$ cat src/rtl/readout_seq.sv
// Readout sequencer: streams captured samples newest-first from sample memory
// to the host transmit stream, with per-byte-group disable masking.
module readout_seq #(
  parameter int unsigned MDW = 32,
  parameter int unsigned AW  = 12,
  parameter int unsigned CW  = 16
) (
  input  logic           clk,
  input  logic           rst,
  input  logic [7:0]     cmd_code,
  input  logic [31:0]    cmd_data,
  input  logic           cmd_valid,
  input  logic           abort,
  input  logic           start,
  input  logic [AW-1:0]  trg_addr,
  output logic           mem_rd,
  output logic [AW-1:0]  mem_addr,
  input  logic [MDW-1:0] mem_rdata,
  output logic           out_tvalid,
  output logic [MDW-1:0] out_tdata,
  output logic [3:0]     out_tkeep,
  input  logic           out_tready,
  output logic           busy,
  output logic           done
);

  localparam int unsigned NGRP     = MDW / 8;
  localparam logic [7:0]  CMD_CFG  = 8'h81;
  localparam logic [7:0]  CMD_MASK = 8'h82;

  typedef enum logic [2:0] {
    S_IDLE = 3'd0,
    S_RD   = 3'd1,
    S_LAT  = 3'd2,
    S_SEND = 3'd3,
    S_DONE = 3'd4
  } state_e;

  state_e         state_q, state_d;
  logic [CW-1:0]  read_cnt_q, read_cnt_d;
  logic [CW-1:0]  delay_cnt_q, delay_cnt_d;
  logic [3:0]     mask_q, mask_d;
  logic [CW-1:0]  rem_q, rem_d;
  logic [AW-1:0]  addr_q, addr_d;
  logic [3:0]     keep_q, keep_d;
  logic [MDW-1:0] data_q, data_d;
  logic           mem_rd_q, mem_rd_d;
  logic           tvalid_q, tvalid_d;
  logic           busy_q, busy_d;
  logic           done_q, done_d;

  // State and datapath registers
  always_ff @(posedge clk) begin
    if (rst) begin
      state_q     <= S_IDLE;
      read_cnt_q  <= '0;
      delay_cnt_q <= '0;
      mask_q      <= '0;
      rem_q       <= '0;
      addr_q      <= '0;
      keep_q      <= '0;
      data_q      <= '0;
      mem_rd_q    <= 1'b0;
      tvalid_q    <= 1'b0;
      busy_q      <= 1'b0;
      done_q      <= 1'b0;
    end else begin
      state_q     <= state_d;
      read_cnt_q  <= read_cnt_d;
      delay_cnt_q <= delay_cnt_d;
      mask_q      <= mask_d;
      rem_q       <= rem_d;
      addr_q      <= addr_d;
      keep_q      <= keep_d;
      data_q      <= data_d;
      mem_rd_q    <= mem_rd_d;
      tvalid_q    <= tvalid_d;
      busy_q      <= busy_d;
      done_q      <= done_d;
    end
  end

  // Next-state, config decode and registered-output precompute
  always_comb begin
    state_d     = state_q;
    read_cnt_d  = read_cnt_q;
    delay_cnt_d = delay_cnt_q;
    mask_d      = mask_q;
    rem_d       = rem_q;
    addr_d      = addr_q;
    keep_d      = keep_q;
    data_d      = data_q;
    done_d      = 1'b0;

    if (cmd_valid) begin
      case (cmd_code)
        CMD_CFG: begin
          read_cnt_d  = cmd_data[CW-1:0];
          delay_cnt_d = CW'(cmd_data[31:16]);
        end
        CMD_MASK: mask_d = cmd_data[5:2];
        default:  ;
      endcase
    end

    case (state_q)
      S_IDLE: begin
        // Snapshot uses pre-write config, so a same-cycle command affects the next run
        if (start) begin
          state_d = S_RD;
          addr_d  = trg_addr + AW'(delay_cnt_q);
          rem_d   = read_cnt_q;
          keep_d  = ~mask_q;
        end
      end
      S_RD:   state_d = S_LAT;
      S_LAT: begin
        for (int g = 0; g < NGRP; g++) begin
          data_d[8*g +: 8] = keep_q[g] ? mem_rdata[8*g +: 8] : 8'h00;
        end
        state_d = S_SEND;
      end
      S_SEND: begin
        if (out_tready) begin
          if (rem_q == '0) begin
            state_d = S_DONE;
          end else begin
            rem_d   = rem_q - CW'(1);
            addr_d  = addr_q - AW'(1);
            state_d = S_RD;
          end
        end
      end
      S_DONE: state_d = S_IDLE;
      default: state_d = S_IDLE;
    endcase

    // DONE already pulses done, so an abort there must not pulse it again
    if (abort && (state_q != S_IDLE)) begin
      done_d  = (state_q != S_DONE);
      state_d = S_IDLE;
    end

    mem_rd_d = (state_d == S_RD);
    tvalid_d = (state_d == S_SEND);
    busy_d   = (state_d != S_IDLE);
    done_d   = done_d | (state_d == S_DONE);
  end

  assign mem_rd     = mem_rd_q;
  assign mem_addr   = addr_q;
  assign out_tvalid = tvalid_q;
  assign out_tdata  = data_q;
  assign out_tkeep  = keep_q;
  assign busy       = busy_q;
  assign done       = done_q;

endmodule

$ cat config.mk
export PLATFORM = asap7
export DESIGN_NAME = readout_seq
export DESIGN_NICKNAME = d
export VERILOG_FILES = /design/src/rtl/readout_seq.sv
export SDC_FILE = /design/constraint.sdc
export NUM_CORES = 1
export LEC_CHECK = 0
export BUFFER_PORTS_ARGS = -buffer_cell BUFx2_ASAP7_75t_R
export CORE_ASPECT_RATIO = 0.75
export CORE_MARGIN = 1
export CORE_UTILIZATION = 60
export CORNER = TC
export DETAILED_ROUTE_END_ITERATION = 6
export PLACE_DENSITY = 0.93
export SLEW_MARGIN = 40
export SYNTH_ARGS = -nofsm -noshare
export SYNTH_HDL_FRONTEND = slang
export SYNTH_SLANG_ARGS = --single-unit
export TNS_END_PERCENT = 10
$ cat constraint.sdc
# times in ps, capacitances in fF
create_clock -name clk -period 1020 [get_ports clk]
set_input_delay 306 -clock clk [delete_from_list [all_inputs] [get_ports clk]]
set_output_delay 306 -clock clk [all_outputs]
set_load 3 [all_outputs]
# After elaboration in Yosys (flattened, before gate mapping)
# Cells that the tools add are included.
classes:
  addsub: 3
  multipliers: 0
  div: 0
  order_cmp: 0
  eq_ne: 12
  shifts: 0
  mux: 18
  bitwise: 2
  reduce_logical: 10
op_table:
  columns: ["operator", "count"]
  rows:
  - ["16-bit two-way mux", 3]
  - ["12-bit two-way mux", 3]
  - ["8-bit two-way mux", 4]
  - ["16-bit one-hot mux with 2 select lines", 1]
  - ["12-bit one-hot mux with 2 select lines", 1]
  - ["8-bit == test, second input constant", 2]
  - ["16-bit logical NOT", 1]
  - ["16-bit by 1-bit subtractor with 16-bit output, second input constant", 1]
  - ["12-bit adder", 1]
  - ["3-bit two-way mux", 4]
  - ["3-bit one-hot mux with 4 select lines", 1]
  - ["12-bit by 1-bit subtractor with 12-bit output, second input constant", 1]
  - ["3-bit by 2-bit == test with 1-bit output, second input constant", 3]
  - ["3-bit by 1-bit == test with 1-bit output, second input constant", 2]
  - ["2-bit inequality test, second input constant", 3]
  - ["2-bit AND reduction", 3]
  - ["3-bit nonzero test", 2]
  - ["4-bit NOT", 1]
  - ["4-bit AND reduction", 1]
  - ["3-bit == test, second input constant", 1]
  - ["3-bit logical NOT", 1]
  - ["3-bit inequality test, second input constant", 1]
  - ["2-bit nonzero test", 1]
  - ["1-bit logical AND", 1]
  - ["2 further kinds", 2]
totals:
  register_bits: 103
  latch_bits: 0
  ramBits: 0
  rom_bits: 0
  in_bits: 90
  output_inout_bits: 52
  wordCells: 57
  n_memories: 0

# Logic depth before layout (Yosys ltp)
# Gate-level depths: netlist of run 1.
depth:
  ltp_word: 7
  ltp_mapped: 10
  depth_no_buf: 10

# Worst setup path before layout of run 1
# Ideal clock, no wire load.
synth_path:
  path_kind: "input -> register"
  from: "input trg_addr[0]"
  to: "register addr_q[6], in the netlist mem_addr[6]"
  setup_ps: 20.4
  arrival_time_ps: 536.8
  required_time_ps: 999.6
  setup_slack_ps: 462.9
  path_stages: 10
  n_path_buf: 0
  path_cell_list: "INVx1 NOR2x1 FAx1 INVx1 OA211x2 NOR3x1 OA21x2 XOR2x2 OA211x2 AOI211x1"
synth_via:
  elab_chain_len: 3
synth_rtl:
  columns: ["item", "line_no", "text"]
  rows:
  - ["start: declaration", "15", "input logic [AW-1:0] trg_addr,"]
  - ["12-bit adder", "111", "addr_d = trg_addr + AW'(delay_cnt_q);"]
  - ["12-bit two-way mux", "109", "if (start) begin"]
  - ["12-bit one-hot mux with 2 select lines", "106", "case (state_q)"]
  - ["end signal: assignment", "73", "addr_q <= addr_d;"]
  - ["end: declaration", "44", "logic [AW-1:0] addr_q, addr_d;"]
# Every way passes these cells. The select of a mux whose other input is x is not followed.
# A chain may end at the register's enable or synchronous reset.

# Final worst setup path of run 1
layout_path:
  from: "input cmd_valid"
  to: "register delay_cnt_q[5]"
layout_via:
  elab_chain_len: 1
layout_rtl:
  columns: ["item", "line_no", "text"]
  rows:
  - ["start: declaration", "12", "input logic cmd_valid,"]
  - ["2-bit AND reduction (no line)", null, null]
  - ["end signal: assignment", "70", "delay_cnt_q <= delay_cnt_d;"]
  - ["end: declaration", "41", "logic [CW-1:0] delay_cnt_q, delay_cnt_d;"]
# Every way passes these cells.

==> impl_metrics.env, run 1 <==
export IMPL_status="finished, final reports clean"
export IMPL_cap_violations=0
export IMPL_finalHoldViolCount=0
export IMPL_drive_gt1_share_pct=48.7
export IMPL_die_h_microns=12.0
export IMPL_netlist_area_leader_share_pct=37.3
export IMPL_synth_seq_cells=103
export IMPL_clk_latency_ps=67
export IMPL_numCtsBuffers=9
export IMPL_seq_power_share_pct=47.7
export IMPL_synth_most_common_cell="DFFHQNx1"
export IMPL_post_place_ws_ps=398
export IMPL_p_int_uw=195
export IMPL_clockBufferDepth=2
export IMPL_synthCells=641
export IMPL_grt_pass1_wl_mm=2.60
export IMPL_fillCellCount=623
export IMPL_whs_path_depth=1
export IMPL_multi_input_area_sq_um=44.1
export IMPL_synth_area_top_cells="DFFHQNx1 (37%), OA211x2 (7.2%), OA21x2 (6.8%)"
export IMPL_worst_path_max_fanout=48
export IMPL_peakVddDrop_v=0.00108
export IMPL_setup_viol=0
export IMPL_wl_per_cell_microns=1.92
export IMPL_placed_cell_area_sq_um=91.0
export IMPL_ys_warn_count=1
export IMPL_post_dp_hpwl_mm=1.24
export IMPL_cts_tree="done"
export IMPL_portBuffers=137
export IMPL_syn_area_per_cell_sq_um=0.126
export IMPL_synth_ff_type="DFFHQNx1"
export IMPL_path_clk_slew_ps=29
export IMPL_crit_slowest_cell="BUFx3"
export IMPL_holdBufCountCts=0
export IMPL_slew_viol_final=0
export IMPL_clkPwrFrac_pct=27.4
export IMPL_clock_fmax_ghz=1.81
export IMPL_fin_ws_ps=467
export IMPL_crit_required_ps=1072
export IMPL_initial_core_util_pct=62.2
export IMPL_worst_slew_pin_slew_ps=178
export IMPL_htreeDepth=3
export IMPL_wirelength_mm=1.61
export IMPL_sw_frac_of_total_pct=28.9
export IMPL_grt_total_usage_pct=10.5
export IMPL_synthArstFlopShare_pct=0
export IMPL_synth_common_cells="DFFHQNx1 (103), INVx1 (87), AND2x2 (58)"
export IMPL_routed_via_density=7.32
export IMPL_dp_cells=824
export IMPL_fin_skew_ps=4.97
export IMPL_grt_ovfl_total=0
export IMPL_critPathMostFrequentCell="OR4x1"
export IMPL_rsz0062_at_grt="false"
export IMPL_hold_path_class="flop to flop"
export IMPL_cp_slowest_stage_delay_ps=72
export IMPL_grt_max_degree=53
export IMPL_r2r_slack_ps=635
export IMPL_hold_start="mem_addr[7]"
export IMPL_critPathKind="input pin to flop"
export IMPL_core_area_sq_um=130
export IMPL_die_width_microns=15.4
export IMPL_final_cells=840
export IMPL_finalCriticalPeriod_ps=553
export IMPL_diodes=0
export IMPL_dieArea_sq_um=185
export IMPL_vias=6148
export IMPL_ctsResizeCount=0
export IMPL_seq_area_sq_um=30.0
export IMPL_timing_setup_tns_ps=0
export IMPL_drt_iter0_markers=120
export IMPL_combPwrFrac_pct=24.9
export IMPL_ant_nets=0
export IMPL_seq_area_frac_synth_pct=37.3
export IMPL_nNetsFinal=854
export IMPL_fp_row_count=36
export IMPL_cp_num_buf_inv=3
export IMPL_path_depth=8
export IMPL_min_to="mem_addr[7]"
export IMPL_ys_types=37
export IMPL_root_buffer="BUFx4"
export IMPL_netlist_area_sq_um=80.6
export IMPL_p_leak_nw=90.9
export IMPL_clock_sinks=103
export IMPL_finalInstanceArea_sq_um=93.1
export IMPL_cp_arrival_ps=605
export IMPL_gp_congestion=0.557
export IMPL_syn_num_nets=732
export IMPL_worst_setup_path_start_kind="input pin"
export IMPL_timing_rr_start="rem_q[0]"
export IMPL_grt_pass1_vias=5753
export IMPL_area_growth_pct=15.4
export IMPL_io_pins=142
export IMPL_drc_errors=0
export IMPL_path_cells="BUFx2, INVx1, OR4x1, OR4x1, OR3x1, BUFx3, NAND2x1, OA211x2"
export IMPL_post_cts_setup_buffer_count=0
export IMPL_reg2reg_depth=7
export IMPL_relSlewSlack_pct=44.3
export IMPL_min_period_over_period_pct=54.2
export IMPL_netSwitchingPower_uw=79.4
export IMPL_critPathCaptureType="flop"
export IMPL_power_density_mw_per_mm2=2950
export IMPL_reg2reg_to="rem_q[12]"
export IMPL_drt_first_pass_iters=4
export IMPL_cpLargestDelayFamily="simple AND/OR/NAND/NOR gates"
export IMPL_yosysTopAreaCell="DFFHQNx1"
## placed cells by master (no fill, tap or decap), drive strengths merged
master | Yosys | routed
INV | 87 | 89
OR3 | 4 | 4
OAI21 | 1 | 1
OA211 | 50 | 50
MAJ | 2 | 2
AND4 | 6 | 6
XNOR2 | 23 | 23
OA31 | 2 | 2
AND5 | 6 | 6
NOR2 | 15 | 15
AO32 | 7 | 7
XOR2 | 3 | 3
NAND3 | 1 | 1
OA222 | 1 | 1
AO21 | 33 | 33
OR2 | 14 | 14
NAND2 | 47 | 47
OA22 | 1 | 1
AND2 | 58 | 58
OAI22 | 6 | 6
AOI211 | 6 | 6
DFFHQN | 103 | 103
NOR3 | 2 | 2
AND3 | 52 | 52
AO221 | 3 | 3
AOI21 | 8 | 8
AOI221 | 1 | 1
FA | 1 | 1
OA21 | 54 | 54
BUF | 34 | 159
OR4 | 4 | 4
AO22 | 6 | 6
## kinds of logic after synthesis
| logic type | Yosys count | share of synthesized area (%) |
|---|---|---|
| AND/OR/NAND/NOR | 209 | 23.9 |
| AO/OA/AOI/OAI | 179 | 25.1 |
| buffers and inverters | 121 | 8.05 |
| flip-flops | 103 | 37.3 |
| XOR/XNOR | 26 | 5.17 |
| adder cells (fa/ha/maj) | 3 | 0.579 |
## flip-flops by register name, summed over array words and instances (netlist names)
name,cells
busy,1
delay_cnt_q,12
done,1
mask_q,4
mem_addr,12
mem_rd,1
out_tdata,32
out_tkeep,4
out_tvalid,1
read_cnt_q,16
rem_q,16
state_q,3
## layout make-up
class	instances	share of cell area, %
clock inverter	2	0.219
tap	72	2.26
sequential	103	32.3
clock buffer	14	2.01
multi-input combinational	417	47.4
timing repair buffer	145	11.8
inverter	87	4.10
## routing by layer
layer  GRT usage, %  wire length [microns]  vias to the layer above
M7                0                      0                        -
M1                -                      -                     2421
M5             3.40                     67                        3
M6                0                      2                        0
M3             19.3                    720                      437
M4             3.70                    205                       84
M2             25.5                    613                     3203
## power groups by stage
stage / Combinational (mW) / Clock, mW / Sequential, mW
after floorplan: 0.0533 / 0 / 0.136
after global placement: 0.0648 / 0 / 0.136
after detailed placement: 0.0679 / 0 / 0.136
after CTS: 0.0682 / 0.0756 / 0.131
after global routing: 0.0713 / 0.0791 / 0.131
final: 0.0683 / 0.0753 / 0.131
## worst register-to-register path: cells and delay by family (launching register included)
family / cells / stage delay (ps)
simple gates: 5 / 189
compound gates: 2 / 109
flops: 1 / 76
## worst max path at each step
stage,start,slack (ps),to
after floorplan,trg_addr[0],463,mem_addr[6]
after global routing,rst,463,mem_rd
after global placement,cmd_valid,405,delay_cnt_q[5]
after CTS,cmd_valid,472,delay_cnt_q[5]
after detailed placement,cmd_valid,398,delay_cnt_q[5]
final,cmd_valid,467,delay_cnt_q[5]
## stage by stage
stage / utilization (%) / hold slack, ps / power, mW
final: 71.8 / 65.2 / 0.275
after global routing: 71.8 / 69.2 / 0.282
after CTS: 71.8 / 64.7 / 0.275
after detailed placement: 70.2 / 64.7 / 0.204
after global placement: 69.6 / 63.7 / 0.201
after floorplan: - / 59.4 / 0.189
Power figures use the tool's default switching activity.
==> inputs of run 2 (changes only) <==
- CORE_UTILIZATION: 60 -> 50
- PLACE_DENSITY: 0.93 -> 0.83
- clock period: 1020 -> 480 ps (I/O delays scaled with it)
==> run 2 against run 1 <==
Count of clock-buffer cells in the layout is 3 lower. Total power is 120% higher. Critical path depth is 2 lower. Sequential cell count stayed put. Sequential power is 110% higher. Critical endpoint is now mem_addr[5]. Sequential share of layout area is 0.36 points lower. Combinational power is 110% higher. Non-clock buffer count is 2 higher. Die area is 17% higher. Clock power is 120% higher. Cell count is 1.2% higher.
==> impl_metrics.env, run 2 (synthesis gave the netlist of run 1 again) <==
export IMPL_path_cells="AND5x2, AND5x2, NAND2x2, AO21x2, OA211x2, AO32x1"
export IMPL_dieArea_sq_um=217
export IMPL_drive_gt1_share_pct=48.8
export IMPL_crit_slowest_cell="DFFHQNx1"
export IMPL_cp_slowest_stage_delay_ps=76
export IMPL_grt_pass1_wl_mm=2.65
export IMPL_min_period_over_period_pct=75.6
export IMPL_sw_frac_of_total_pct=30.5
export IMPL_grt_pass1_vias=5740
export IMPL_area_growth_pct=16.8
export IMPL_cp_arrival_ps=429
export IMPL_ctsResizeCount=0
export IMPL_clock_sinks=103
export IMPL_gp_congestion=0.592
export IMPL_largest_reg_flops=32
export IMPL_fp_row_count=40
export IMPL_netSwitchingPower_uw=180
export IMPL_worst_path_max_fanout=34
export IMPL_setup_viol=0
export IMPL_initial_core_util_pct=51.0
export IMPL_ant_nets=0
export IMPL_path_clk_slew_ps=32
export IMPL_p_leak_nw=91.7
export IMPL_clock_fmax_ghz=2.76
export IMPL_clkPwrFrac_pct=28.3
export IMPL_fin_skew_ps=5.72
export IMPL_hold_path_class="flop to flop"
export IMPL_numCtsBuffers=9
export IMPL_clockBufferDepth=2
export IMPL_routed_via_density=7.23
export IMPL_io_pins=142
export IMPL_drt_iter0_markers=115
export IMPL_seq_power_share_pct=47.0
export IMPL_drc_errors=0
export IMPL_slew_viol_final=0
export IMPL_post_cts_setup_buffer_count=0
export IMPL_wirelength_mm=1.65
export IMPL_portBuffers=137
export IMPL_cts_tree="done"
export IMPL_diodes=0
export IMPL_final_cells=850
export IMPL_finalCriticalPeriod_ps=363
export IMPL_core_area_sq_um=158
export IMPL_grt_total_usage_pct=9.31
export IMPL_worst_slew_pin_slew_ps=126
export IMPL_die_h_microns=13.0
export IMPL_final_common_cell="BUFx2"
export IMPL_root_buffer="BUFx4"
export IMPL_htreeDepth=3
export IMPL_combPwrFrac_pct=24.7
export IMPL_relSlewSlack_pct=60.6
export IMPL_rsz0062_at_grt="false"
export IMPL_mostFrequentLayoutCells="BUFx2 (137), DFFHQNx1 (103), INVx1 (86)"
export IMPL_holdBufCountCts=0
export IMPL_nNetsFinal=856
export IMPL_busiest_layer="M2"
export IMPL_dp_cells=834
export IMPL_clk_latency_ps=69
export IMPL_finalHoldViolCount=0
export IMPL_grt_max_degree=63
export IMPL_status="finished, final reports clean"
export IMPL_post_dp_hpwl_mm=1.26
export IMPL_cap_violations=0
export IMPL_die_width_microns=16.7
export IMPL_drt_first_pass_iters=4
export IMPL_p_int_uw=412
export IMPL_critPathKind="flop to flop"
export IMPL_peakVddDrop_v=0.00225
export IMPL_timing_setup_tns_ps=0
export IMPL_vias=6143
export IMPL_crit_required_ps=546
export IMPL_grtUsagem2_pct=22.1
export IMPL_wl_per_cell_microns=1.94
export IMPL_fillCellCount=805
export IMPL_grtUsagem4_pct=3.39
export IMPL_grt_ovfl_total=0
export IMPL_r2r_slack_ps=117
export IMPL_power_density_mw_per_mm2=6290
export IMPL_use_m3_pct=17.1
export IMPL_critPathMostFrequentCell="AND5x2"
export IMPL_worst_setup_path_start_kind="flop"
export IMPL_critPathCaptureType="flop"
[run 2: metrics by stage]
stage / worst slack (ps) / hold WS, ps / power [mW] / instance area, sq um / util (%)
after floorplan: 84.9 / 59.4 / 0.401 / 80.6 / -
after global placement: 55.1 / 62.4 / 0.428 / 90.7 / 57.4
after detailed placement: 49.1 / 63.4 / 0.435 / 91.5 / 57.9
after CTS: 118 / 62.9 / 0.594 / 94.1 / 59.6
after global routing: 106 / 64.5 / 0.610 / 94.1 / 59.6
final: 117 / 62.1 / 0.592 / 94.1 / 59.6
[run 2: routing by layer]
layer / share of wire [%] / wire (microns)
M7: 0 / 0
M6: 0 / 0
M5: 4.6 / 75
M4: 10 / 164
M3: 44 / 723
M2: 41 / 683
[run 2: worst max-delay path: cells and delay by family (launching register included)]
kind	cells	cell delay, ps
simple gates	3	116
compound gates	3	165
flops	1	76
[run 2: path summary, 6_finish.rpt]
kind,startpoint,cells past startpoint,to
min reg2reg,mem_addr[7],1,mem_addr[7]
max,rem_q[0],6,mem_addr[5]
min,mem_addr[7],1,mem_addr[7]
max reg2reg,rem_q[0],6,mem_addr[5]
[run 2: area by class of cell]
cell class	instances	area [sq um]	area share, %
well taps	80	2.33	2.48
flip-flops and latches	103	30.0	31.9
inverters	87	3.82	4.06
clock buffers	11	1.56	1.66
multi-input cells	417	44.1	46.8
repair buffers	147	11.2	11.9
clock inverters	5	1.05	1.12
[run 2: power by group through the flow]
stage,combinational (mW),clock (mW),sequential (mW)
global placement,0.139,0,0.289
finish,0.146,0.168,0.278
CTS,0.146,0.170,0.278
global route,0.153,0.178,0.279
detailed placement,0.146,0,0.290
floorplan,0.113,0,0.288
==> inputs of run 3 (changes only) <==
- CORE_UTILIZATION: 50 -> 55
- PLACE_DENSITY: 0.83 -> 0.87
- clock period: 480 -> 360 ps (I/O delays scaled with it)
==> run 3 against run 2 <==
Routed wire length increased by 1.6%. Combinational power rose by 34%. Die area decreased by 7.9%. Fmax grew 2.3%. Largest power group unchanged. Clock skew shrank 1.1 ps. Non-clock buffer count up 8. Critical endpoint is now rem_q[6].
==> impl_metrics.env, run 3 (synthesis gave the netlist of run 1 again) <==
export IMPL_status="finished, final reports clean"
export IMPL_die_h_microns=12.5
export IMPL_clk_latency_ps=67
export IMPL_die_width_microns=16.0
export IMPL_cp_arrival_ps=410
export IMPL_fin_skew_ps=4.67
export IMPL_final_core_util_pct=65.9
export IMPL_cp_num_buf_inv=1
export IMPL_drc_errors=0
export IMPL_slew_viol_final=0
export IMPL_placed_cell_area_sq_um=92.0
export IMPL_relSlewSlack_pct=71.2
export IMPL_vias=6121
export IMPL_ant_nets=0
export IMPL_cpLargestDelayFamily="simple AND/OR/NAND/NOR gates"
export IMPL_p_leak_nw=92.3
export IMPL_area_growth_pct=16.8
export IMPL_path_clk_slew_ps=30
export IMPL_worst_slew_pin_slew_ps=92.2
export IMPL_htreeDepth=3
export IMPL_ctsResizeCount=0
export IMPL_drt_first_pass_iters=3
export IMPL_timing_setup_tns_ps=0
export IMPL_critPathKind="flop to flop"
export IMPL_drive_gt1_share_pct=49.3
export IMPL_fin_ws_ps=5.38
export IMPL_nNetsFinal=864
export IMPL_post_dp_hpwl_mm=1.27
export IMPL_root_buffer="BUFx4"
export IMPL_peakVddDrop_v=0.00346
export IMPL_grt_total_usage_pct=10.2
export IMPL_core_area_sq_um=143
export IMPL_power_density_mw_per_mm2=8250
export IMPL_finalPower_uw=777
export IMPL_cap_violations=0
export IMPL_grt_ovfl_total=0
export IMPL_numCtsBuffers=9
export IMPL_holdBufCountCts=0
export IMPL_grt_pass1_wl_mm=2.70
export IMPL_finalCriticalPeriod_ps=355
export IMPL_wl_m3_microns=797
export IMPL_wl_m4_microns=160
export IMPL_setup_viol=0
export IMPL_worst_setup_path_start_kind="flop"
export IMPL_rsz0062_at_grt="false"
export IMPL_post_cts_setup_buffer_count=0
export IMPL_fp_row_count=38
export IMPL_grt_max_degree=45
export IMPL_drt_iter0_markers=211
export IMPL_critPathCaptureType="flop"
export IMPL_grt_pass1_vias=5759
export IMPL_path_cells="AND5x2, AND5x2, NAND2x2, AO21x2, BUFx3, OA21x2, OAI22x1, AND2x2"
export IMPL_wl_m2_microns=631
export IMPL_cp_slowest_stage_delay_ps=71
export IMPL_clock_sinks=103
export IMPL_wirelength_mm=1.67
export IMPL_post_place_ws_ps=-31.5
export IMPL_largest_reg_flops=32
export IMPL_final_common_cell="BUFx2"
export IMPL_fillCellCount=710
export IMPL_clock_fmax_ghz=2.82
export IMPL_worst_path_max_fanout=14
export IMPL_cts_tree="done"
export IMPL_critPathMostFrequentCell="AND5x2"
export IMPL_io_pins=142
export IMPL_diodes=0
export IMPL_wl_per_cell_microns=1.96
export IMPL_initial_core_util_pct=56.4
export IMPL_mostFrequentLayoutCells="BUFx2 (138), DFFHQNx1 (103), INVx1 (86)"
export IMPL_portBuffers=137
export IMPL_gp_congestion=0.556
export IMPL_dieArea_sq_um=199
export IMPL_crit_slowest_cell="DFFHQNx1"
export IMPL_hold_path_class="flop to flop"
export IMPL_finalInstanceArea_sq_um=94.2
export IMPL_min_period_over_period_pct=98.5
export IMPL_crit_required_ps=416
export IMPL_clockBufferDepth=2
export IMPL_finalHoldViolCount=0
export IMPL_routed_via_density=7.18
[run 3: cell count changes in the layout (fill, tap and decap cells not counted), sizes merged]
cell,change
CKINVDC,-1
BUF,+10
INV,-2
[run 3: path summary, 6_finish.rpt]
path,start,endpoint,slack (ps),cells past startpoint
max,rem_q[1],rem_q[6],5,8
min,mem_addr[7],mem_addr[7],65,1
max reg2reg,rem_q[1],rem_q[6],5,8
min reg2reg,mem_addr[7],mem_addr[7],65,1
[run 3: power by group]
part	leakage, nW	total, mW	switching (mW)	internal (mW)
clock	2.57	0.210	0.114	0.0961
combinational	67.0	0.196	0.102	0.0938
sequential	22.7	0.371	0.0114	0.360
[run 3: per-stage QoR]
| step | instances | hold WS [ps] |
|---|---|---|
| finish | 853 | 65.4 |
| detailed placement | 838 | 66.0 |
| global placement | 838 | 63.2 |
| CTS | 853 | 64.9 |
| floorplan | 641 | 59.4 |
| global route | 853 | 64.7 |
[run 3: metal layers]
layer | vias to the layer above | GRT usage, % | share of wire, %
M7 | - | 0 | 0
M6 | 0 | 0 | 0
M1 | 2440 | - | -
M4 | 92 | 3.39 | 9.6
M3 | 359 | 20.5 | 48
M5 | 0 | 2.67 | 5.0
M2 | 3230 | 23.2 | 38
[run 3: layout make-up]
| class | count | area (sq um) | share of cell area [%] |
|---|---|---|---|
| clock buffer | 13 | 1.75 | 1.86 |
| clock inverter | 2 | 0.423 | 0.449 |
| inverter | 87 | 3.82 | 4.06 |
| multi-input combinational | 417 | 44.1 | 46.8 |
| sequential | 103 | 30.0 | 31.9 |
| tap | 76 | 2.22 | 2.35 |
| timing repair buffer | 155 | 11.9 | 12.6 |
[run 3: worst register-to-register path: cells and delay by family, from the launching register on]
family,cells,stage delay (ps)
simple gates,4,144
buf+inv,1,42
flops,1,71
compound gates,3,87
